This run uses the IHP SG13G2 PDK with a modified .lib file. The gates' delay, capacitance and power values were changed, so the results differ from those of the original IHP SG13G2. The other PDK files (.lef, .gds, wire RC) are unchanged.

==> config.mk <==
export PLATFORM = ihp-sg13g2
export DESIGN_NAME = load_store_ctrl
export DESIGN_NICKNAME = d
export VERILOG_FILES = /design/src/rtl/lsc_pkg.sv /design/src/rtl/lsc_align.sv /design/src/rtl/load_store_ctrl.sv
export SDC_FILE = /design/constraint.sdc
export NUM_CORES = 1
export LEC_CHECK = 0
export ABC_AREA = 1
export BUFFER_PORTS_ARGS = -buffer_cell sg13g2_buf_4
export CAP_MARGIN = 20
export CORE_MARGIN = 24
export CORE_UTILIZATION = 52
export DETAILED_ROUTE_END_ITERATION = 10
export LIB_FILES = /design/modified/sg13g2_stdcell_typ_1p20V_25C.lib
export PLACE_DENSITY = 0.81
export SETUP_SLACK_MARGIN = 0.5
export SYNTH_ARGS = -nofsm -noshare
export SYNTH_HDL_FRONTEND = slang
export SYNTH_SLANG_ARGS = --single-unit
==> constraint.sdc <==
create_clock -name clk -period 1.1 [get_ports clk]
set_input_delay 0.165 -clock clk [delete_from_list [all_inputs] [get_ports clk]]
set_output_delay 0.165 -clock clk [all_outputs]
set_load 0.02 [all_outputs]
==> src/rtl/lsc_pkg.sv <==
// Shared opcodes, size/state encodings and decode helpers for load_store_ctrl.
package lsc_pkg;

    localparam logic [5:0] OP_LB  = 6'b100000;
    localparam logic [5:0] OP_LBU = 6'b100100;
    localparam logic [5:0] OP_LH  = 6'b100001;
    localparam logic [5:0] OP_LHU = 6'b100101;
    localparam logic [5:0] OP_LW  = 6'b100011;
    localparam logic [5:0] OP_SB  = 6'b101000;
    localparam logic [5:0] OP_SH  = 6'b101001;
    localparam logic [5:0] OP_SW  = 6'b101011;
    localparam logic [5:0] OP_LUI = 6'b001111;

    localparam logic [1:0] EXC_MISALIGN = 2'b01;
    localparam logic [1:0] EXC_ILLEGAL  = 2'b10;
    localparam logic [1:0] EXC_TIMEOUT  = 2'b11;

    typedef enum logic [1:0] {
        SZ_BYTE = 2'b00,
        SZ_HALF = 2'b01,
        SZ_WORD = 2'b11
    } size_t;

    typedef enum logic [1:0] {
        S_IDLE   = 2'b00,
        S_ACCESS = 2'b01,
        S_RESP   = 2'b10
    } state_t;

    typedef struct packed {
        logic  legal;
        logic  load;
        logic  store;
        logic  lui;
        logic  uns;
        size_t size;
    } dec_t;

    function automatic dec_t decode(input logic [5:0] op);
        dec_t d;
        d.legal = 1'b1;
        d.load  = 1'b0;
        d.store = 1'b0;
        d.lui   = 1'b0;
        d.uns   = 1'b0;
        d.size  = SZ_WORD;
        case (op)
            OP_LB:  begin d.load = 1'b1; d.size = SZ_BYTE; end
            OP_LBU: begin d.load = 1'b1; d.size = SZ_BYTE; d.uns = 1'b1; end
            OP_LH:  begin d.load = 1'b1; d.size = SZ_HALF; end
            OP_LHU: begin d.load = 1'b1; d.size = SZ_HALF; d.uns = 1'b1; end
            OP_LW:  d.load = 1'b1;
            OP_SB:  begin d.store = 1'b1; d.size = SZ_BYTE; end
            OP_SH:  begin d.store = 1'b1; d.size = SZ_HALF; end
            OP_SW:  d.store = 1'b1;
            OP_LUI: d.lui = 1'b1;
            default: d.legal = 1'b0;
        endcase
        return d;
    endfunction

    function automatic logic misaligned(input size_t s, input logic [1:0] off);
        return (s == SZ_HALF && off[0]) || (s == SZ_WORD && off != 2'b00);
    endfunction

endpackage

==> src/rtl/lsc_align.sv <==
// Byte-lane steering for stores and lane extraction/extension for loads.
module lsc_align
    import lsc_pkg::*;
(
    input  size_t       st_size,
    input  logic [1:0]  st_off,
    input  logic [31:0] store_data,
    output logic [3:0]  be,
    output logic [31:0] wdata,
    input  size_t       ld_size,
    input  logic [1:0]  ld_off,
    input  logic        ld_uns,
    input  logic [31:0] rdata,
    output logic [31:0] ldata
);

    logic [31:0] byte_sh;
    logic [31:0] half_sh;

    always_comb begin
        be    = 4'b1111;
        wdata = store_data;
        case (st_size)
            SZ_BYTE: begin
                be    = 4'b0001 << st_off;
                wdata = {4{store_data[7:0]}};
            end
            SZ_HALF: begin
                be    = st_off[1] ? 4'b1100 : 4'b0011;
                wdata = {2{store_data[15:0]}};
            end
            default: ;
        endcase
    end

    // Shift the addressed lane down to bit 0 before extending
    assign byte_sh = rdata >> {ld_off, 3'b000};
    assign half_sh = rdata >> {ld_off[1], 4'b0000};

    always_comb begin
        ldata = rdata;
        case (ld_size)
            SZ_BYTE: ldata = {{24{~ld_uns & byte_sh[7]}}, byte_sh[7:0]};
            SZ_HALF: ldata = {{16{~ld_uns & half_sh[15]}}, half_sh[15:0]};
            default: ;
        endcase
    end

endmodule

==> src/rtl/load_store_ctrl.sv <==
// Multi-cycle load/store controller with req/ack memory port and writeback strobe.
// Define LSC_TIMEOUT_EN to enable the ACCESS watchdog (exception code 11).
module load_store_ctrl
    import lsc_pkg::*;
#(
    parameter int ADDR_W         = 32,
    parameter int TIMEOUT_CYCLES = 16
) (
    input  logic              clk,
    input  logic              reset,
    input  logic              op_valid,
    output logic              op_ready,
    input  logic [5:0]        opcode,
    input  logic [ADDR_W-1:0] addr,
    input  logic [15:0]       imm16,
    input  logic [31:0]       store_data,
    input  logic [4:0]        rd_in,
    output logic              mem_req,
    output logic              mem_we,
    output logic [ADDR_W-3:0] mem_addr,
    output logic [3:0]        mem_be,
    output logic [31:0]       mem_wdata,
    input  logic              mem_ack,
    input  logic [31:0]       mem_rdata,
    output logic              wb_valid,
    output logic [4:0]        wb_rd,
    output logic [31:0]       wb_data,
    output logic              exc_valid,
    output logic [1:0]        exc_code
);

    state_t      state;
    dec_t        dec;
    size_t       r_size;
    logic [1:0]  r_off;
    logic        r_uns;
    logic        r_load;
    logic [3:0]  be;
    logic [31:0] wdata;
    logic [31:0] ldata;

`ifdef LSC_TIMEOUT_EN
    localparam int CW = $clog2(TIMEOUT_CYCLES + 1);
    logic [CW-1:0] cnt;
`endif

    assign dec      = decode(opcode);
    assign op_ready = (state == S_IDLE);

    lsc_align u_align (
        .st_size    (dec.size),
        .st_off     (addr[1:0]),
        .store_data (store_data),
        .be         (be),
        .wdata      (wdata),
        .ld_size    (r_size),
        .ld_off     (r_off),
        .ld_uns     (r_uns),
        .rdata      (mem_rdata),
        .ldata      (ldata)
    );

    always_ff @(posedge clk) begin
        if (reset) begin
            state     <= S_IDLE;
            mem_req   <= 1'b0;
            mem_we    <= 1'b0;
            mem_addr  <= '0;
            mem_be    <= 4'b0;
            mem_wdata <= 32'b0;
            wb_valid  <= 1'b0;
            wb_rd     <= 5'b0;
            wb_data   <= 32'b0;
            exc_valid <= 1'b0;
            exc_code  <= 2'b0;
            r_size    <= SZ_WORD;
            r_off     <= 2'b0;
            r_uns     <= 1'b0;
            r_load    <= 1'b0;
`ifdef LSC_TIMEOUT_EN
            cnt       <= '0;
`endif
        end else begin
            wb_valid  <= 1'b0;
            exc_valid <= 1'b0;
            case (state)
                S_IDLE: if (op_valid) begin
                    wb_rd  <= rd_in;
                    r_off  <= addr[1:0];
                    r_size <= dec.size;
                    r_uns  <= dec.uns;
                    r_load <= dec.load;
                    if (!dec.legal) begin
                        exc_valid <= 1'b1;
                        exc_code  <= EXC_ILLEGAL;
                    end else if (dec.lui) begin
                        wb_data  <= {imm16, 16'h0};
                        wb_valid <= 1'b1;
                        state    <= S_RESP;
                    end else if (misaligned(dec.size, addr[1:0])) begin
                        exc_valid <= 1'b1;
                        exc_code  <= EXC_MISALIGN;
                    end else begin
                        mem_req   <= 1'b1;
                        mem_we    <= dec.store;
                        mem_addr  <= addr[ADDR_W-1:2];
                        mem_be    <= be;
                        mem_wdata <= wdata;
                        state     <= S_ACCESS;
`ifdef LSC_TIMEOUT_EN
                        cnt       <= '0;
`endif
                    end
                end
                S_ACCESS: begin
                    if (mem_ack) begin
                        mem_req <= 1'b0;
                        if (r_load) begin
                            wb_data  <= ldata;
                            wb_valid <= 1'b1;
                            state    <= S_RESP;
                        end else begin
                            state <= S_IDLE;
                        end
                    end
`ifdef LSC_TIMEOUT_EN
                    // Ack on the limit cycle takes priority over the watchdog
                    else if (cnt == CW'(TIMEOUT_CYCLES - 1)) begin
                        mem_req   <= 1'b0;
                        exc_valid <= 1'b1;
                        exc_code  <= EXC_TIMEOUT;
                        state     <= S_IDLE;
                    end else begin
                        cnt <= cnt + 1'b1;
                    end
`endif
                end
                S_RESP:  state <= S_IDLE;
                default: state <= S_IDLE;
            endcase
        end
    end

endmodule

==> ihp-sg13g2_excerpts/config.mk <==
# Some lines of ihp-sg13g2/config.mk
# The design's config.mk overrides what is set with ?=.
export DONT_USE_CELLS += \
sg13g2_lgcp_1 \
sg13g2_sighold \
sg13g2_slgcp_1 \
sg13g2_dfrbp_2
export MIN_ROUTING_LAYER    ?= Metal2
export MAX_ROUTING_LAYER    ?= Metal5
==> ihp-sg13g2_excerpts/tech.lef <==
# Some lines of ihp-sg13g2/lef/sg13g2_tech.lef
LAYER Metal1
  TYPE ROUTING ;
  DIRECTION HORIZONTAL ;
  PITCH 0.42 ;
  WIDTH 0.16 ;
END Metal1
LAYER Metal2
  TYPE ROUTING ;
  DIRECTION VERTICAL ;
  PITCH 0.48 ;
  WIDTH 0.20 ;
END Metal2
LAYER Metal3
  TYPE ROUTING ;
  DIRECTION HORIZONTAL ;
  PITCH 0.42 ;
  WIDTH 0.20 ;
END Metal3
LAYER Metal4
  TYPE ROUTING ;
  DIRECTION VERTICAL ;
  PITCH 0.48 ;
  WIDTH 0.20 ;
END Metal4
LAYER Metal5
  TYPE ROUTING ;
  DIRECTION HORIZONTAL ;
  PITCH 0.42 ;
  WIDTH 0.20 ;
END Metal5
# Some lines of ihp-sg13g2/lef/sg13g2_stdcell.lef
SITE CoreSite
  CLASS CORE ;
  SIZE 0.48 BY 3.78 ;
END CoreSite
==> ihp-sg13g2_excerpts/setRC.tcl <==
# Some lines of ihp-sg13g2/setRC.tcl
# kohm/um and pF/um, for estimates until the routed wires are extracted.
set_layer_rc -layer Metal2 -resistance 2.53519E-03 -capacitance 1.69121E-04
set_layer_rc -layer Metal3 -resistance 1.54329E-03 -capacitance 1.82832E-04
set_layer_rc -layer Metal4 -resistance 6.31424E-04 -capacitance 1.66454E-04
set_layer_rc -layer Metal5 -resistance 6.84051E-04 -capacitance 8.57431E-05
set_wire_rc -signal -resistance 2.07259E-03 -capacitance 1.73072E-04
set_wire_rc -clock -resistance 2.48603E-03 -capacitance 1.44812E-04
==> ihp-sg13g2_excerpts/modified/cells.lib <==
/* modified .lib: these are not the original PDK's values */
/* Excerpt of the modified library that the flow read. Cells: for some kinds of gate, the type with
   the most total area after synthesis of run 1. Some cells of the worst setup path after synthesis
   of run 1 are included. Some of that path's arcs have their delay table, with only the index
   points near the path's slews and loads. Further tables are examples, with their first few index
   points only. Other cells, attributes and tables are omitted. */
/* /design/modified/sg13g2_stdcell_typ_1p20V_25C.lib (modified) */
library (sg13g2_stdcell_typ_1p20V_25C) {
  delay_model : table_lookup;
  capacitive_load_unit (1,pf);
  leakage_power_unit : "1pW";
  time_unit : "1ns";
  voltage_unit : "1V";
  nom_voltage : 1.2;
  power_lut_template (POWER_7x7ds1) {
    variable_1 : input_transition_time;
    variable_2 : total_output_net_capacitance;
  }
  lu_table_template (TIMING_DELAY_7x7ds1) {
    variable_1 : input_net_transition;
    variable_2 : total_output_net_capacitance;
  }
  power_lut_template (passive_POWER_7x1ds1) {
    variable_1 : input_transition_time;
  }
  cell (sg13g2_a21oi_1) {
    area : 9.072;
    cell_leakage_power : 76.6996;
    pin (Y) {
      direction : "output";
      function : "!((A1*A2)+B1)";
      max_capacitance : 0.3;
      timing () {
        related_pin : "A1";
        timing_sense : negative_unate;
        timing_type : combinational;
        cell_rise (TIMING_DELAY_7x7ds1) {
          index_1 ("0.0186, 0.0966, 0.174");
          index_2 ("0.001, 0.0234, 0.039");
          values ( \
            "0.0342444, 0.130453, 0.196177", \
            "0.0530329, 0.154148, 0.220182", \
            "0.0633177, 0.17407, 0.240944" \
          );
        }
      }
      internal_power () {
        related_pin : "B1";
        rise_power (POWER_7x7ds1) {
          index_1 ("0.0186, 0.0966");
          index_2 ("0.001, 0.0234, 0.039");
          values ( \
            "0.00125672, 0.00150747, 0.00148434", \
            "0.00122341, 0.00136801, 0.00139492" \
          );
        }
      }
    }
    pin (A1) {
      direction : "input";
      capacitance : 0.00295364;
      rise_capacitance : 0.0029262;
      fall_capacitance : 0.00298108;
    }
    pin (A2) {
      direction : "input";
      capacitance : 0.0029885;
      rise_capacitance : 0.0030339;
      fall_capacitance : 0.0029431;
    }
    pin (B1) {
      direction : "input";
      capacitance : 0.00282072;
      rise_capacitance : 0.00288982;
      fall_capacitance : 0.00275163;
    }
  }
  cell (sg13g2_and2_1) {
    area : 9.072;
    cell_leakage_power : 187.15;
    pin (X) {
      direction : "output";
      function : "(A*B)";
      max_capacitance : 0.3;
      timing () {
        related_pin : "A";
        timing_sense : positive_unate;
        timing_type : combinational;
        cell_rise (TIMING_DELAY_7x7ds1) {
          index_1 ("0.0186, 0.0966, 0.174");
          index_2 ("0.001, 0.0234, 0.039");
          values ( \
            "0.0470712, 0.0959082, 0.126937", \
            "0.0699259, 0.119454, 0.150429", \
            "0.0849238, 0.135038, 0.166174" \
          );
        }
      }
    }
    pin (A) {
      direction : "input";
      capacitance : 0.00246628;
      rise_capacitance : 0.00246804;
      fall_capacitance : 0.00246452;
    }
    pin (B) {
      direction : "input";
      capacitance : 0.00246004;
      rise_capacitance : 0.00251181;
      fall_capacitance : 0.00240826;
    }
  }
  cell (sg13g2_buf_1) {
    area : 7.2576;
    cell_leakage_power : 132.38;
    pin (X) {
      direction : "output";
      function : "A";
      max_capacitance : 0.3;
    }
    pin (A) {
      direction : "input";
      capacitance : 0.00244446;
      rise_capacitance : 0.00247615;
      fall_capacitance : 0.00241277;
    }
  }
  cell (sg13g2_buf_4) {
    area : 14.5152;
    pin (X) {
      direction : "output";
      function : "A";
      max_capacitance : 1.2;
      timing () {
        related_pin : "A";
        timing_sense : positive_unate;
        timing_type : combinational;
        cell_rise (TIMING_DELAY_7x7ds1) {
          index_1 ("0.0186, 0.0966");
          index_2 ("0.001, 0.0936, 0.156");
          values ( \
            "0.0524384, 0.108389, 0.140966", \
            "0.0832959, 0.140122, 0.172529" \
          );
        }
      }
    }
    pin (A) {
      direction : "input";
      capacitance : 0.00399832;
      rise_capacitance : 0.00416794;
      fall_capacitance : 0.00382872;
    }
  }
  cell (sg13g2_dfrbpq_1) {
    area : 48.9888;
    cell_leakage_power : 546.252;
    pin (Q) {
      direction : "output";
      function : "IQ";
      max_capacitance : 0.3;
      timing () {
        related_pin : "CLK";
        timing_sense : non_unate;
        timing_type : rising_edge;
        cell_rise (TIMING_DELAY_7x7ds1) {
          index_1 ("0.0186, 0.0966, 0.174");
          index_2 ("0.001, 0.0234");
          values ( \
            "0.0969134, 0.137365", \
            "0.120207, 0.161015", \
            "0.136122, 0.176855" \
          );
        }
      }
    }
    pin (CLK) {
      direction : "input";
      capacitance : 0.00243732;
      rise_capacitance : 0.00261303;
      fall_capacitance : 0.00223232;
      internal_power () {
        rise_power (passive_POWER_7x1ds1) {
          index_1 ("0.0186, 0.0966");
          values ( \
            "0.00773276, 0.00746235" \
          );
        }
      }
    }
    pin (D) {
      direction : "input";
      capacitance : 0.00124927;
      rise_capacitance : 0.00124039;
      fall_capacitance : 0.00125815;
    }
    pin (RESET_B) {
      direction : "input";
      capacitance : 0.00447626;
      rise_capacitance : 0.004485;
      fall_capacitance : 0.00446897;
    }
    ff (IQ,IQN) {
      clear : "RESET_B'";
      clocked_on : "CLK";
      next_state : "D";
    }
  }
  cell (sg13g2_inv_1) {
    area : 5.4432;
    cell_leakage_power : 59.223;
    pin (Y) {
      direction : "output";
      function : "!(A)";
      max_capacitance : 0.3;
      timing () {
        related_pin : "A";
        timing_sense : negative_unate;
        timing_type : combinational;
        cell_rise (TIMING_DELAY_7x7ds1) {
          index_1 ("0.0186, 0.0966, 0.174");
          index_2 ("0.001, 0.0234");
          values ( \
            "0.0131614, 0.054334", \
            "0.0254934, 0.0815226", \
            "0.031654, 0.103059" \
          );
        }
      }
    }
    pin (A) {
      direction : "input";
      capacitance : 0.0025807;
      rise_capacitance : 0.00262728;
      fall_capacitance : 0.00253414;
    }
  }
  cell (sg13g2_mux2_1) {
    area : 18.144;
    cell_leakage_power : 253.729;
    pin (X) {
      direction : "output";
      function : "(!S*A0)+(S*A1)";
      max_capacitance : 0.3;
      timing () {
        related_pin : "A0";
        timing_sense : positive_unate;
        timing_type : combinational;
        cell_rise (TIMING_DELAY_7x7ds1) {
          index_1 ("0.0186, 0.0966, 0.174");
          index_2 ("0.001, 0.0234");
          values ( \
            "0.0419918, 0.0795274", \
            "0.0608677, 0.0985802", \
            "0.0737127, 0.1119" \
          );
        }
      }
    }
    pin (A0) {
      direction : "input";
      capacitance : 0.00239127;
      rise_capacitance : 0.00242779;
      fall_capacitance : 0.00235475;
    }
    pin (A1) {
      direction : "input";
      capacitance : 0.00248076;
      rise_capacitance : 0.00251713;
      fall_capacitance : 0.0024444;
    }
    pin (S) {
      direction : "input";
      capacitance : 0.00434327;
      rise_capacitance : 0.00438307;
      fall_capacitance : 0.00430347;
    }
  }
  cell (sg13g2_nand2_1) {
    area : 7.2576;
    cell_leakage_power : 52.8096;
    pin (Y) {
      direction : "output";
      function : "!(A*B)";
      max_capacitance : 0.3;
      timing () {
        related_pin : "A";
        timing_sense : negative_unate;
        timing_type : combinational;
        cell_rise (TIMING_DELAY_7x7ds1) {
          index_1 ("0.0186, 0.0966");
          index_2 ("0.001, 0.0234");
          values ( \
            "0.022718, 0.0868603", \
            "0.0437056, 0.129513" \
          );
        }
      }
    }
    pin (A) {
      direction : "input";
      capacitance : 0.00308795;
      rise_capacitance : 0.00313257;
      fall_capacitance : 0.00304332;
    }
    pin (B) {
      direction : "input";
      capacitance : 0.00318659;
      rise_capacitance : 0.00331275;
      fall_capacitance : 0.00306041;
    }
  }
  cell (sg13g2_nor2_2) {
    area : 10.8864;
    pin (Y) {
      direction : "output";
      function : "!(A+B)";
      max_capacitance : 0.3;
      timing () {
        related_pin : "A";
        timing_sense : negative_unate;
        timing_type : combinational;
        cell_rise (TIMING_DELAY_7x7ds1) {
          index_1 ("0.0186, 0.0966, 0.174");
          index_2 ("0.001, 0.0234, 0.039");
          values ( \
            "0.0307278, 0.0828383, 0.118217", \
            "0.0489279, 0.10678, 0.14278", \
            "0.0581805, 0.125369, 0.163469" \
          );
        }
      }
    }
    pin (A) {
      direction : "input";
      capacitance : 0.00557119;
      rise_capacitance : 0.0055273;
      fall_capacitance : 0.00561508;
    }
    pin (B) {
      direction : "input";
      capacitance : 0.00538015;
      rise_capacitance : 0.00552108;
      fall_capacitance : 0.00523921;
    }
  }
  cell (sg13g2_nor2b_1) {
    area : 9.072;
    pin (Y) {
      direction : "output";
      function : "!(A+!B_N)";
      max_capacitance : 0.3;
      timing () {
        related_pin : "A";
        timing_sense : negative_unate;
        timing_type : combinational;
        cell_rise (TIMING_DELAY_7x7ds1) {
          index_1 ("0.0186, 0.0966");
          index_2 ("0.001, 0.0234, 0.039");
          values ( \
            "0.0275512, 0.131109, 0.20144", \
            "0.0454382, 0.158621, 0.229042" \
          );
        }
      }
    }
    pin (A) {
      direction : "input";
      capacitance : 0.00280654;
      rise_capacitance : 0.00287748;
      fall_capacitance : 0.0027356;
    }
    pin (B_N) {
      direction : "input";
      capacitance : 0.00217529;
      rise_capacitance : 0.00220428;
      fall_capacitance : 0.00214631;
    }
  }
  cell (sg13g2_nor3_1) {
    area : 9.072;
    cell_leakage_power : 115.052;
    pin (Y) {
      direction : "output";
      function : "!(A+B+C)";
      max_capacitance : 0.3;
      timing () {
        related_pin : "C";
        timing_sense : negative_unate;
        timing_type : combinational;
        cell_fall (TIMING_DELAY_7x7ds1) {
          index_1 ("0.0186, 0.0966, 0.174");
          index_2 ("0.001, 0.0234, 0.039");
          values ( \
            "0.018614, 0.0571795, 0.0830794", \
            "0.0369903, 0.0931655, 0.121428", \
            "0.046652, 0.119954, 0.153148" \
          );
        }
      }
      internal_power () {
        related_pin : "C";
        rise_power (POWER_7x7ds1) {
          index_1 ("0.0186, 0.0966, 0.174");
          index_2 ("0.001, 0.0234");
          values ( \
            "0.00186949, 0.00207513", \
            "0.00178453, 0.00194011", \
            "0.00185865, 0.00190502" \
          );
        }
      }
    }
    pin (A) {
      direction : "input";
      capacitance : 0.00289054;
      rise_capacitance : 0.00285132;
      fall_capacitance : 0.00292975;
    }
    pin (B) {
      direction : "input";
      capacitance : 0.00290137;
      rise_capacitance : 0.00289214;
      fall_capacitance : 0.0029106;
    }
    pin (C) {
      direction : "input";
      capacitance : 0.00278281;
      rise_capacitance : 0.00285713;
      fall_capacitance : 0.00270849;
    }
  }
  cell (sg13g2_o21ai_1) {
    area : 9.072;
    cell_leakage_power : 93.7136;
    pin (Y) {
      direction : "output";
      function : "!((A1+A2)*B1)";
      max_capacitance : 0.3;
      timing () {
        related_pin : "A1";
        timing_sense : negative_unate;
        timing_type : combinational;
        cell_rise (TIMING_DELAY_7x7ds1) {
          index_1 ("0.0186, 0.0966, 0.174");
          index_2 ("0.001, 0.0234, 0.039");
          values ( \
            "0.0561469, 0.187847, 0.278027", \
            "0.0800926, 0.215067, 0.305484", \
            "0.0956626, 0.238363, 0.329111" \
          );
        }
      }
    }
    pin (A1) {
      direction : "input";
      capacitance : 0.00397843;
      rise_capacitance : 0.00408773;
      fall_capacitance : 0.00386913;
    }
    pin (A2) {
      direction : "input";
      capacitance : 0.00394191;
      rise_capacitance : 0.0041625;
      fall_capacitance : 0.00372132;
    }
    pin (B1) {
      direction : "input";
      capacitance : 0.00378736;
      rise_capacitance : 0.00389355;
      fall_capacitance : 0.00368118;
    }
  }
  cell (sg13g2_tiehi) {
    area : 7.2576;
    cell_leakage_power : 41.8076;
    pin (L_HI) {
      direction : "output";
      function : "1";
    }
  }
}
# results with the modified .lib
# The excerpt's cells in the synthesized netlist of run 1

Instances and area:

| cell type        | count | area of all instances (um^2) |
|---|---|---|
| dfrbpq_1         | 117   | 5,731.7 |
| a21oi_1          | 120   | 1,088.6 |
| nor3_1           | 114   | 1,034.2 |
| nor2b_1          | 84    | 762.0 |
| inv_1            | 69    | 375.6 |
| buf_1            | 41    | 297.6 |
| nand2_1          | 21    | 152.4 |
| o21ai_1          | 15    | 136.1 |
| buf_4            | 5     | 72.6 |
| nor2_2           | 5     | 54.4 |
| and2_1           | 5     | 45.4 |
| mux2_1           | 2     | 36.3 |
| tiehi            | 1     | 7.3 |
| other types (13) | 217   | 2,051.1 |
| all cells        | 816   | 11,845.3 |

# Worst setup path after synthesis of run 1, arc by arc

Ideal clock, no wire load.

Kind: input to register
Arrival at the input port: 0.1650 ns

Arc by arc:

| cell type | pins   | transitions  | slew at the input (ns) | fanout | output load (pF) | arc delay (ns) |
|---|---|---|---|---|---|---|
| buf_8     | A -> X | rise -> rise | 0.0000                 | 7      | 0.0284           | 0.0426 |
| nand2_2   | A -> Y | rise -> fall | 0.0198                 | 2      | 0.0057           | 0.0384 |
| nor2_1    | A -> Y | fall -> rise | 0.0298                 | 1      | 0.0061           | 0.0588 |
| nand2_2   | A -> Y | rise -> fall | 0.0573                 | 4      | 0.0136           | 0.0685 |
| nand2_1   | A -> Y | fall -> rise | 0.0580                 | 1      | 0.0055           | 0.0485 |
| nor2_2    | B -> Y | rise -> fall | 0.0426                 | 5      | 0.0154           | 0.0370 |
| nor2_2    | A -> Y | fall -> rise | 0.0322                 | 1      | 0.0042           | 0.0414 |
| buf_4     | A -> X | rise -> rise | 0.0309                 | 9      | 0.0291           | 0.0743 |
| nand2_2   | A -> Y | rise -> fall | 0.0342                 | 2      | 0.0066           | 0.0448 |
| buf_4     | A -> X | fall -> fall | 0.0350                 | 10     | 0.0401           | 0.0722 |
| buf_8     | A -> X | fall -> fall | 0.0334                 | 10     | 0.0274           | 0.0588 |
| nor2b_1   | A -> Y | fall -> rise | 0.0194                 | 1      | 0.0029           | 0.0363 |
| nor3_1    | C -> Y | rise -> fall | 0.0335                 | 1      | 0.0013           | 0.0226 |

Arrival: 0.8091 ns
Data required time: 1.0254 ns
Setup slack: 0.2163 ns

# results with the modified .lib
==> results of run 1 <==
-- cells by family after synthesis --
kind of cell | synth area share (%)
mux | 0.306
flops | 48.4
compound gates | 15.3
other cells | 0.0613
simple gates | 27.4
buf+inv | 8.55
-- repair_timing --
action                                  in CTS
resized for setup                          406
endpoints found under the setup margin     226
pin swaps                                   36
setup buffers                               68
-- per-stage QoR --
step | cell area, sq um | util (%) | setup TNS [ns] | setup slack [ns] | hold WS [ns]
4_1_cts | 20800 | 93.8 | 0 | 0.319 | 0.00654
3_5_place_dp | 16400 | 74.0 | -0.0694 | -0.0173 | 0.180
3_3_place_gp | 16400 | 74.0 | 0 | 0.0503 | 0.178
2_1_floorplan | 13000 | - | 0 | 0.234 | 0.186
==> impl_metrics.toml, run 1 <==
[place]
place_congestion = 0.599
numPortBuffers = 236
dpl.hpwl_um = 27700
place_inst = 1215

[yosys]
synth_area_leaders = "dfrbpq_1, a21oi_1, nor3_1, nor2b_1, nor2_1"
yosysWarnings = 1
ys.flop_type = "dfrbpq_1"
synth_most_common_cell = "a21oi_1"
syn_avg_cell_area_sq_um = 14.5
seq_area_frac_synth_pct = 48.4
synth_top_area_share_pct = 48.4
synth.ff_latch_count = 117
syn_area_sq_mm = 0.0118
synthTopCellsByCount = "a21oi_1, dfrbpq_1, nor3_1"
yosysUniqueCellTypes = 26
syn-instance-count = 816
synth_top_cell_by_area = "dfrbpq_1"

[run_status]
status = "did not finish"
lastStage = "5_1_grt"
first-error = "[ERROR DPL-0038] Utilization greater than 100%, impossible to legalize"

[clock_network]
cts.sinks = 117
clk_path_buf_depth = 3
cts_buffers = 49
root_buffer = "buf_8"
cts_hold_buf = 0
h-tree-depth = 5

[die]
std_cell_rows = 39
io_pins = 237
die_width_um = 199
die_height_um = 199
start_util_pct = 53.3

[global_route]
grt_max_degree = 17

[timing]
worst-endpoint-pin-kind = "register input"
worst_endpoint = "mem_wdata[13]$_SDFFE_PP0P_/D"
==> run 2: changes to the inputs <==
Settings changed: CORE_UTILIZATION 52 to 40, PLACE_DENSITY 0.81 to not set, PLACE_DENSITY_LB_ADDON set to 0.15, SETUP_SLACK_MARGIN 0.5 to not set.
# results with the modified .lib
==> impl_metrics.toml, run 2 <==
[power_and_ir_drop]
power_density_mw_per_mm2 = 552
p_sw_share_pct = 22.5
combPwrFrac_pct = 8.6
switching_power_mw = 2.24
p_clk_share_pct = 49.7
p_int_mw = 7.71
p_leak_nw = 677
ir_drop_uv = 11700
p_seq_share_pct = 41.7

[global_route]
grt_max_degree = 17
grt_pass1_vias = 7127
grt_pass1_wl_um = 50600
grt_overflow = 0
grt.total_usage_pct = 9.32
antenna_found_initial = 0

[worst_setup_path]
critPathKind = "reg2reg"
startpoint_type = "flop"
crit_path_end_kind = "flop"
arrival_ns = 1.13
worstPathRequired_ns = 1.29
cp_max_fo = 8

[yosys]
syn_avg_cell_area_sq_um = 14.5
yosysUniqueCellTypes = 26
syn_area_sq_mm = 0.0118
synth_top_cell_by_area = "dfrbpq_1"
synth.ff_latch_count = 117
ys.flop_type = "dfrbpq_1"
synth_area_leaders = "dfrbpq_1, a21oi_1, nor3_1, nor2b_1, nor2_1"
seq_area_frac_synth_pct = 48.4
synth_most_common_cell = "a21oi_1"
synth_top_area_share_pct = 48.4
synthTopCellsByCount = "a21oi_1, dfrbpq_1, nor3_1"
syn-instance-count = 816
yosysWarnings = 1

[finish]
finish.utilization_pct = 63.1
syn_to_final_growth_pct = 52.3
reg_top3 = "mem_wdata x32, wb_data x32, mem_addr x30"
final_cell_mix = "buf_4, a21oi_1, dfrbpq_1, tiehi, nor3_1"
fillCellCount = 1531
n_antenna_cell = 0
nets = 1392
drive_gt1_share_pct = 26.1
layout_commonest_cell = "buf_4"

[clock_network]
clk_path_buf_depth = 3
clk_pin_slew_worst_paths_ns = 0.02
cts.sinks = 117
post-cts-setup-buffers = 0
clock_latency_ns = 0.27
root_buffer = "buf_8"
cts_hold_buf = 0
cts_resized = 0
h-tree-depth = 5
cts_buffers = 49
cts_tree = "built"

[timing]
fin_crit_sh_pct = 85.9
fin_crit_ns = 0.945
setup_viol = 0
hold_viol = 0
maxSlewHeadroom_pct = 89.2
skew_ns = 0.00360
clock.fmax_ghz = 1.06
drv_fanout = 1
setup_tns_ns = 0
drv_slew = 0
grt_setup_unrepaired = "false"
worst_pin_slew_ns = 0.272

[routing]
firstDrtPassIters = 4
wl_metal4_um = 567
vias = 6739
wl_metal3_um = 15700
wl_metal2_um = 17500
viasPerCell = 5.29
wl_per_cell_um = 26.5
detail-route-antenna-nets = 0
first_iter_violations = 322
routed_wl_um = 33800
drcViolationCount = 0

[run_status]
status = "complete, but fails checks"
violations = "max-fanout violations"

[job]
drv_cap = 0

[die]
std_cell_rows = 44
nWellTaps = 0
core_area_sq_mm = 0.0286
die_width_um = 220
die-area_sq_mm = 0.0484
io_pins = 237
start_util_pct = 41.4
die_height_um = 220

[hold_path]
hold_path.class = "in2reg"

[place]
numPortBuffers = 236
dpl.hpwl_um = 28200
place_congestion = 0.575
==> run 2: cell counts after synthesis <==
No cell type changed its count.
==> run 2: worst max-delay path: stages (launching register included) <==
cell	delay, ns
dfrbpq_1	0.11
nor2_1	0.08
inv_1	0.05
nor2_1	0.06
inv_1	0.05
nor2_1	0.08
buf_8	0.08
inv_1	0.07
buf_1	0.08
nor4_1	0.16
nor3_1	0.06
==> run 2: routing by layer <==
| layer | vias to the layer above | track usage, % | share of wire (%) |
|---|---|---|---|
| Metal5 | - | 0 | 0 |
| Metal4 | 2 | 0 | 1.7 |
| Metal3 | 95 | 15.7 | 46 |
| Metal2 | 2999 | 22.3 | 52 |
| Metal1 | 3643 | - | - |
==> run 2: cell type report <==
cell class	count	area, sq um	area share [%]
clock buffer	49	1500	8.34
clock inverter	11	59.9	0.332
inverter	71	390	2.16
multi-input combinational	558	5090	28.2
sequential	117	5730	31.8
tie	117	849	4.71
timing repair buffer	351	4410	24.5
==> run 2: path summary, 6_finish.rpt <==
kind | from | end | slack [ns] | cells after the start
worst max-delay path | state[1]$_SDFFE_PP0P_ | mem_addr[10]$_SDFFE_PP0P_ | 0.16 | 10
worst min-delay path | rd_in[1] | wb_rd[1]$_SDFFE_PP0P_ | 0.03 | 3
worst max register to register | state[1]$_SDFFE_PP0P_ | mem_addr[10]$_SDFFE_PP0P_ | 0.16 | 10
worst min register to register | mem_addr[11]$_SDFFE_PP0P_ | mem_addr[11]$_SDFFE_PP0P_ | 0.18 | 2
==> run 2: kinds of logic (layout without fill, tap and decap cells) <==
group | after synthesis | in the layout | synth area share (%)
AOI/OAI and AO/OA | 185 | 185 | 15.3
buffers and inverters | 140 | 482 | 8.55
DFF | 117 | 117 | 48.4
muxes | 2 | 2 | 0.306
other | 1 | 117 | 0.0613
and+or+nand+nor | 371 | 371 | 27.4
==> run 2: metrics by stage <==
stage	cells	power, mW	setup WS [ns]	instance area (sq um)	hold slack [ns]
finish	1274	9.96	0.155	18000	0.0328
global route	1274	10.3	0.0438	18000	0.0236
CTS	1274	10.0	0.144	18000	0.00979
detailed placement	1214	5.02	0.0334	16500	0.180
global placement	1214	5.02	0.0877	16500	0.178
floorplan	932	4.57	0.216	12700	0.186
==> run 2: power by group through the flow <==
stage,clock (mW),combinational [mW],sequential (mW)
6_report,4.94,0.858,4.15
5_1_grt,5.23,0.952,4.16
2_1_floorplan,0,0.373,4.20
3_3_place_gp,0,0.842,4.17
4_1_cts,5.01,0.852,4.15
3_5_place_dp,0,0.847,4.18
Power figures use the tool's default switching activity.
==> run 3: changes to the inputs <==
Settings changed: CELL_PAD_IN_SITES_DETAIL_PLACEMENT set to 1, CELL_PAD_IN_SITES_GLOBAL_PLACEMENT set to 2, CORE_UTILIZATION 40 to 32.
# results with the modified .lib
==> impl_metrics.toml, run 3 (synthesis gave the netlist of run 2 again) <==
[global_route]
grt_pass1_vias = 7750
grt_pass1_wl_um = 55900
grt_overflow = 0
grt_max_degree = 17
antenna_found_initial = 0
grt.total_usage_pct = 8.61

[routing]
routed_wl_um = 37400
drcViolationCount = 0
detail-route-antenna-nets = 0
first_iter_violations = 298
wl_metal3_um = 17600
firstDrtPassIters = 4
vias = 6793
wl_per_cell_um = 29.0
wl_metal2_um = 19700
viasPerCell = 5.26
wl_metal4_um = 149

[timing]
hold_viol = 0
clock.fmax_ghz = 1.05
setup_tns_ns = 0
maxSlewHeadroom_pct = 89.9
drv_fanout = 1
fin_crit_sh_pct = 86.4
worst_pin_slew_ns = 0.253
fin_crit_ns = 0.950
drv_slew = 0
setup_ws_ns = 0.150
grt_setup_unrepaired = "false"
setup_viol = 0
skew_ns = 0.00659

[power_and_ir_drop]
power_density_mw_per_mm2 = 552
p_leak_nw = 930
power_mw = 10.1
ir_drop_uv = 49900

[finish]
drive_gt1_share_pct = 25.1
n_antenna_cell = 0
layout_commonest_cell = "buf_4"
syn_to_final_growth_pct = 54.0
nets = 1409
reg_top3 = "mem_wdata x32, wb_data x32, mem_addr x30"
fin_cells = 1291
final_cell_mix = "buf_4, a21oi_1, dfrbpq_1, tiehi, nor3_1"
finish.utilization_pct = 50.3

[place]
numPortBuffers = 236
place_congestion = 0.572
dpl.hpwl_um = 30900
place_inst = 1228
pre_cts_ws_ns = -0.00487

[worst_setup_path]
reg2reg_to = "wb_data[30]$_SDFFE_PP0P_"
critPathKind = "reg2reg"
worstPathRequired_ns = 1.29
arrival_ns = 1.14
r2r-start = "state[1]$_SDFFE_PP0P_"
rrSetupSlack_ns = 0.15
cp_max_fo = 8
crit_path_end_kind = "flop"
startpoint_type = "flop"
reg2reg_depth = 11

[hold_path]
hold_end = "wb_rd[2]$_SDFFE_PP0P_"
holdPathStages = 3
hold_path.class = "in2reg"
min_from = "rd_in[2]"

[die]
core_area_sq_mm = 0.0363
io_pins = 237
die-area_sq_mm = 0.0578
die_height_um = 240
std_cell_rows = 50
nWellTaps = 0
die_width_um = 240
start_util_pct = 32.6

[run_status]
status = "complete, but fails checks"
violations = "max-fanout violations"

[clock_network]
h-tree-depth = 5
cts_tree = "built"
cts.sinks = 117
cts_buffers = 49
clk_pin_slew_worst_paths_ns = 0.02
clk_path_buf_depth = 3
clock_latency_ns = 0.27
root_buffer = "buf_8"

[job]
drv_cap = 0
==> run 3: cell count changes in the layout (fill, tap and decap cells not counted), sizes merged <==
cell and delta:
dlygate4sd3 +3, buf +14
==> run 3: through the flow <==
step	instance area [sq um]	hold WS (ns)
final	18200	0.0283
after floorplan	12700	0.186
after global routing	18200	0.00211
after detailed placement	16600	0.182
after CTS	18200	0.00415
after global placement	16600	0.178
==> run 3: critical path, cell delays in order (launching register included) <==
cell      delay, ns
dfrbpq_1       0.11
nor2_1         0.07
inv_1          0.04
nor2_1         0.05
inv_1          0.03
buf_1          0.09
nor2_2         0.07
buf_1          0.10
buf_1          0.13
a21o_1         0.10
a21oi_1        0.05
nor2_1         0.04
==> run 3: worst max-delay path by stage <==
stage,cells past startpoint,startpoint,to
6_report,11,state[1]$_SDFFE_PP0P_,wb_data[30]$_SDFFE_PP0P_
5_1_grt,11,state[1]$_SDFFE_PP0P_,wb_data[30]$_SDFFE_PP0P_
3_3_place_gp,11,opcode[5],mem_addr[26]$_SDFFE_PP0P_
4_1_cts,11,state[1]$_SDFFE_PP0P_,wb_data[30]$_SDFFE_PP0P_
2_1_floorplan,13,opcode[0],mem_wdata[10]$_SDFFE_PP0P_
3_5_place_dp,11,opcode[5],mem_addr[27]$_SDFFE_PP0P_
==> run 3: final cells by class <==
| cell class | count | area (sq um) |
|---|---|---|
| multi-input cells | 558 | 5090 |
| clock inverters | 11 | 59.9 |
| repair buffers | 368 | 4620 |
| clock buffers | 49 | 1500 |
| flip-flops and latches | 117 | 5730 |
| inverters | 71 | 390 |
| fillers | 2570 | 18000 |
| tie cells | 117 | 849 |
==> run 3: power breakdown <==
group	internal [mW]	switching [mW]	total, mW
combinational	0.369	0.530	0.899
clock	3.24	1.78	5.02
sequential	4.12	0.0353	4.15
total	7.73	2.35	10.1
==> run 3: timing repair <==
action                                 4_1_cts  5_1_grt
hold buffers                                 0        3
endpoints found under the hold margin        0        3
resized for setup                            0        0
setup buffers                                0        0
==> run 3: layer usage <==
| metal | track usage [%] | share of wire [%] | up-vias |
|---|---|---|---|
| Metal1 | - | - | 3678 |
| Metal2 | 20.4 | 53 | 3090 |
| Metal3 | 14.6 | 47 | 25 |
| Metal4 | 0 | 0.40 | 0 |
| Metal5 | 0 | 0 | - |
==> run 4: changes to the inputs <==
Settings changed: RECOVER_POWER set to 25, SKIP_CTS_REPAIR_TIMING set to 1.
# results with the modified .lib
==> impl_metrics.toml, run 4 (synthesis gave the netlist of run 2 again) <==
[global_route]
antenna_found_initial = 0
grt_overflow = 0
grt_pass1_wl_um = 55900
grt_pass1_vias = 7750
grt_max_degree = 17
grt.total_usage_pct = 8.61

[power_and_ir_drop]
switching_power_mw = 2.35
p_clk_share_pct = 50.0
p_sw_share_pct = 23.4
power_mw = 10.1
p_seq_share_pct = 41.2
ir_drop_uv = 49900
p_leak_nw = 930
combPwrFrac_pct = 8.8
power_density_mw_per_mm2 = 564
p_int_mw = 7.71

[routing]
first_iter_violations = 293
firstDrtPassIters = 4
viasPerCell = 5.25
drcViolationCount = 0
wl_per_cell_um = 29.1
vias = 6775
routed_wl_um = 37500
detail-route-antenna-nets = 0

[finish]
drive_gt1_share_pct = 20.9
nets = 1409
n_antenna_cell = 0
finish.utilization_pct = 49.2
syn_to_final_growth_pct = 50.7
fin_cells = 1291
fillCellCount = 2604
reg_top3 = "mem_wdata x32, wb_data x32, mem_addr x30"
final_cell_mix = "buf_4, buf_1, a21oi_1"
layout_commonest_cell = "buf_4"

[timing]
fin_crit_sh_pct = 86.3
worst_pin_slew_ns = 0.248
setup_tns_ns = 0
drv_slew = 0
skew_ns = 0.00644
drv_fanout = 1
maxSlewHeadroom_pct = 90.1
grt_setup_unrepaired = "false"
hold_viol = 0
clock.fmax_ghz = 1.05
fin_crit_ns = 0.949
setup_viol = 0

[worst_setup_path]
worstPathRequired_ns = 1.29
reg2reg_depth = 11
slowest_delay_ns = 0.13
crit_slowest_cell = "buf_1"
r2r-start = "state[1]$_SDFFE_PP0P_"
rrSetupSlack_ns = 0.15
crit_path_end_kind = "flop"
startpoint_type = "flop"
startpoint = "state[1]$_SDFFE_PP0P_"
arrival_ns = 1.14
critPathKind = "reg2reg"
reg2reg_to = "wb_data[30]$_SDFFE_PP0P_"
worstSetupEndpoint = "wb_data[30]$_SDFFE_PP0P_"
cp_cell_sequence = "nor2_1 > inv_1 > nor2_1 > inv_1 > buf_1 > nor2_2 > buf_1 > buf_1 > a21o_1 > a21oi_1 > nor2_1"
cp_max_fo = 8

[place]
numPortBuffers = 236
place_congestion = 0.572
dpl.hpwl_um = 30900
place_inst = 1228

[die]
io_pins = 237
std_cell_rows = 50
start_util_pct = 32.6
die_width_um = 240
die-area_sq_mm = 0.0578
die_height_um = 240
core_area_sq_mm = 0.0363
nWellTaps = 0

[clock_network]
cts_buffers = 49
clk_path_buf_depth = 3
cts_tree = "built"
clk_pin_slew_worst_paths_ns = 0.02
root_buffer = "buf_8"
cts.sinks = 117
h-tree-depth = 5
clock_latency_ns = 0.27

[hold_path]
hold_path.class = "in2reg"
holdPathStages = 3

[run_status]
violations = "max-fanout violations"
status = "complete, but fails checks"

[job]
drv_cap = 0
-- run 4: final cells by class --
type | instances | area [sq um] | area share, %
clock buffer | 49 | 1500 | 8.42
clock inverter | 11 | 59.9 | 0.335
inverter | 71 | 390 | 2.18
multi-input combinational | 558 | 5090 | 28.5
sequential | 117 | 5730 | 32.1
tie | 117 | 849 | 4.76
timing repair buffer | 368 | 4220 | 23.7
-- run 4: how the worst min path moves through the flow --
stage,start,to,slack (ns)
finish,rd_in[2],wb_rd[2]$_SDFFE_PP0P_,0.03
global route,rd_in[0],wb_rd[0]$_SDFFE_PP0P_,0.002
CTS,rd_in[4],wb_rd[4]$_SDFFE_PP0P_,0.004
detailed placement,mem_wdata[13]$_SDFFE_PP0P_,mem_wdata[13]$_SDFFE_PP0P_,0.18
global placement,mem_wdata[19]$_SDFFE_PP0P_,mem_wdata[19]$_SDFFE_PP0P_,0.18
floorplan,r_load$_SDFFE_PP0P_,r_load$_SDFFE_PP0P_,0.19
-- run 4: through the flow --
step / cell area [sq um] / worst slack [ns] / hold WS (ns)
global route: 17900 / 0.0392 / 0.00211
global placement: 16600 / 0.0372 / 0.178
CTS: 18200 / 0.133 / 0.00415
finish: 17900 / 0.151 / 0.0284
detailed placement: 16600 / -0.00487 / 0.182
floorplan: 12700 / 0.216 / 0.186
-- run 4: power by group through the flow --
stage / clock network (mW) / logic [mW] / registers, mW
after global placement: 0 / 0.887 / 4.17
after detailed placement: 0 / 0.893 / 4.18
final: 5.03 / 0.883 / 4.15
after global routing: 5.35 / 0.988 / 4.16
after CTS: 5.10 / 0.898 / 4.15
after floorplan: 0 / 0.373 / 4.20
-- run 4: critical path: cells and delay by family (launching register included) --
family                 cells  cell delay, ns
AOI/OAI and AO/OA          2            0.15
buffers and inverters      5            0.39
DFF                        1            0.11
and+or+nand+nor            4            0.23
-- run 4: routing by layer --
layer   track usage, %  routed length, um
Metal5               0                  0
Metal4               0                 87
Metal3            14.6              17600
Metal2            20.4              19900
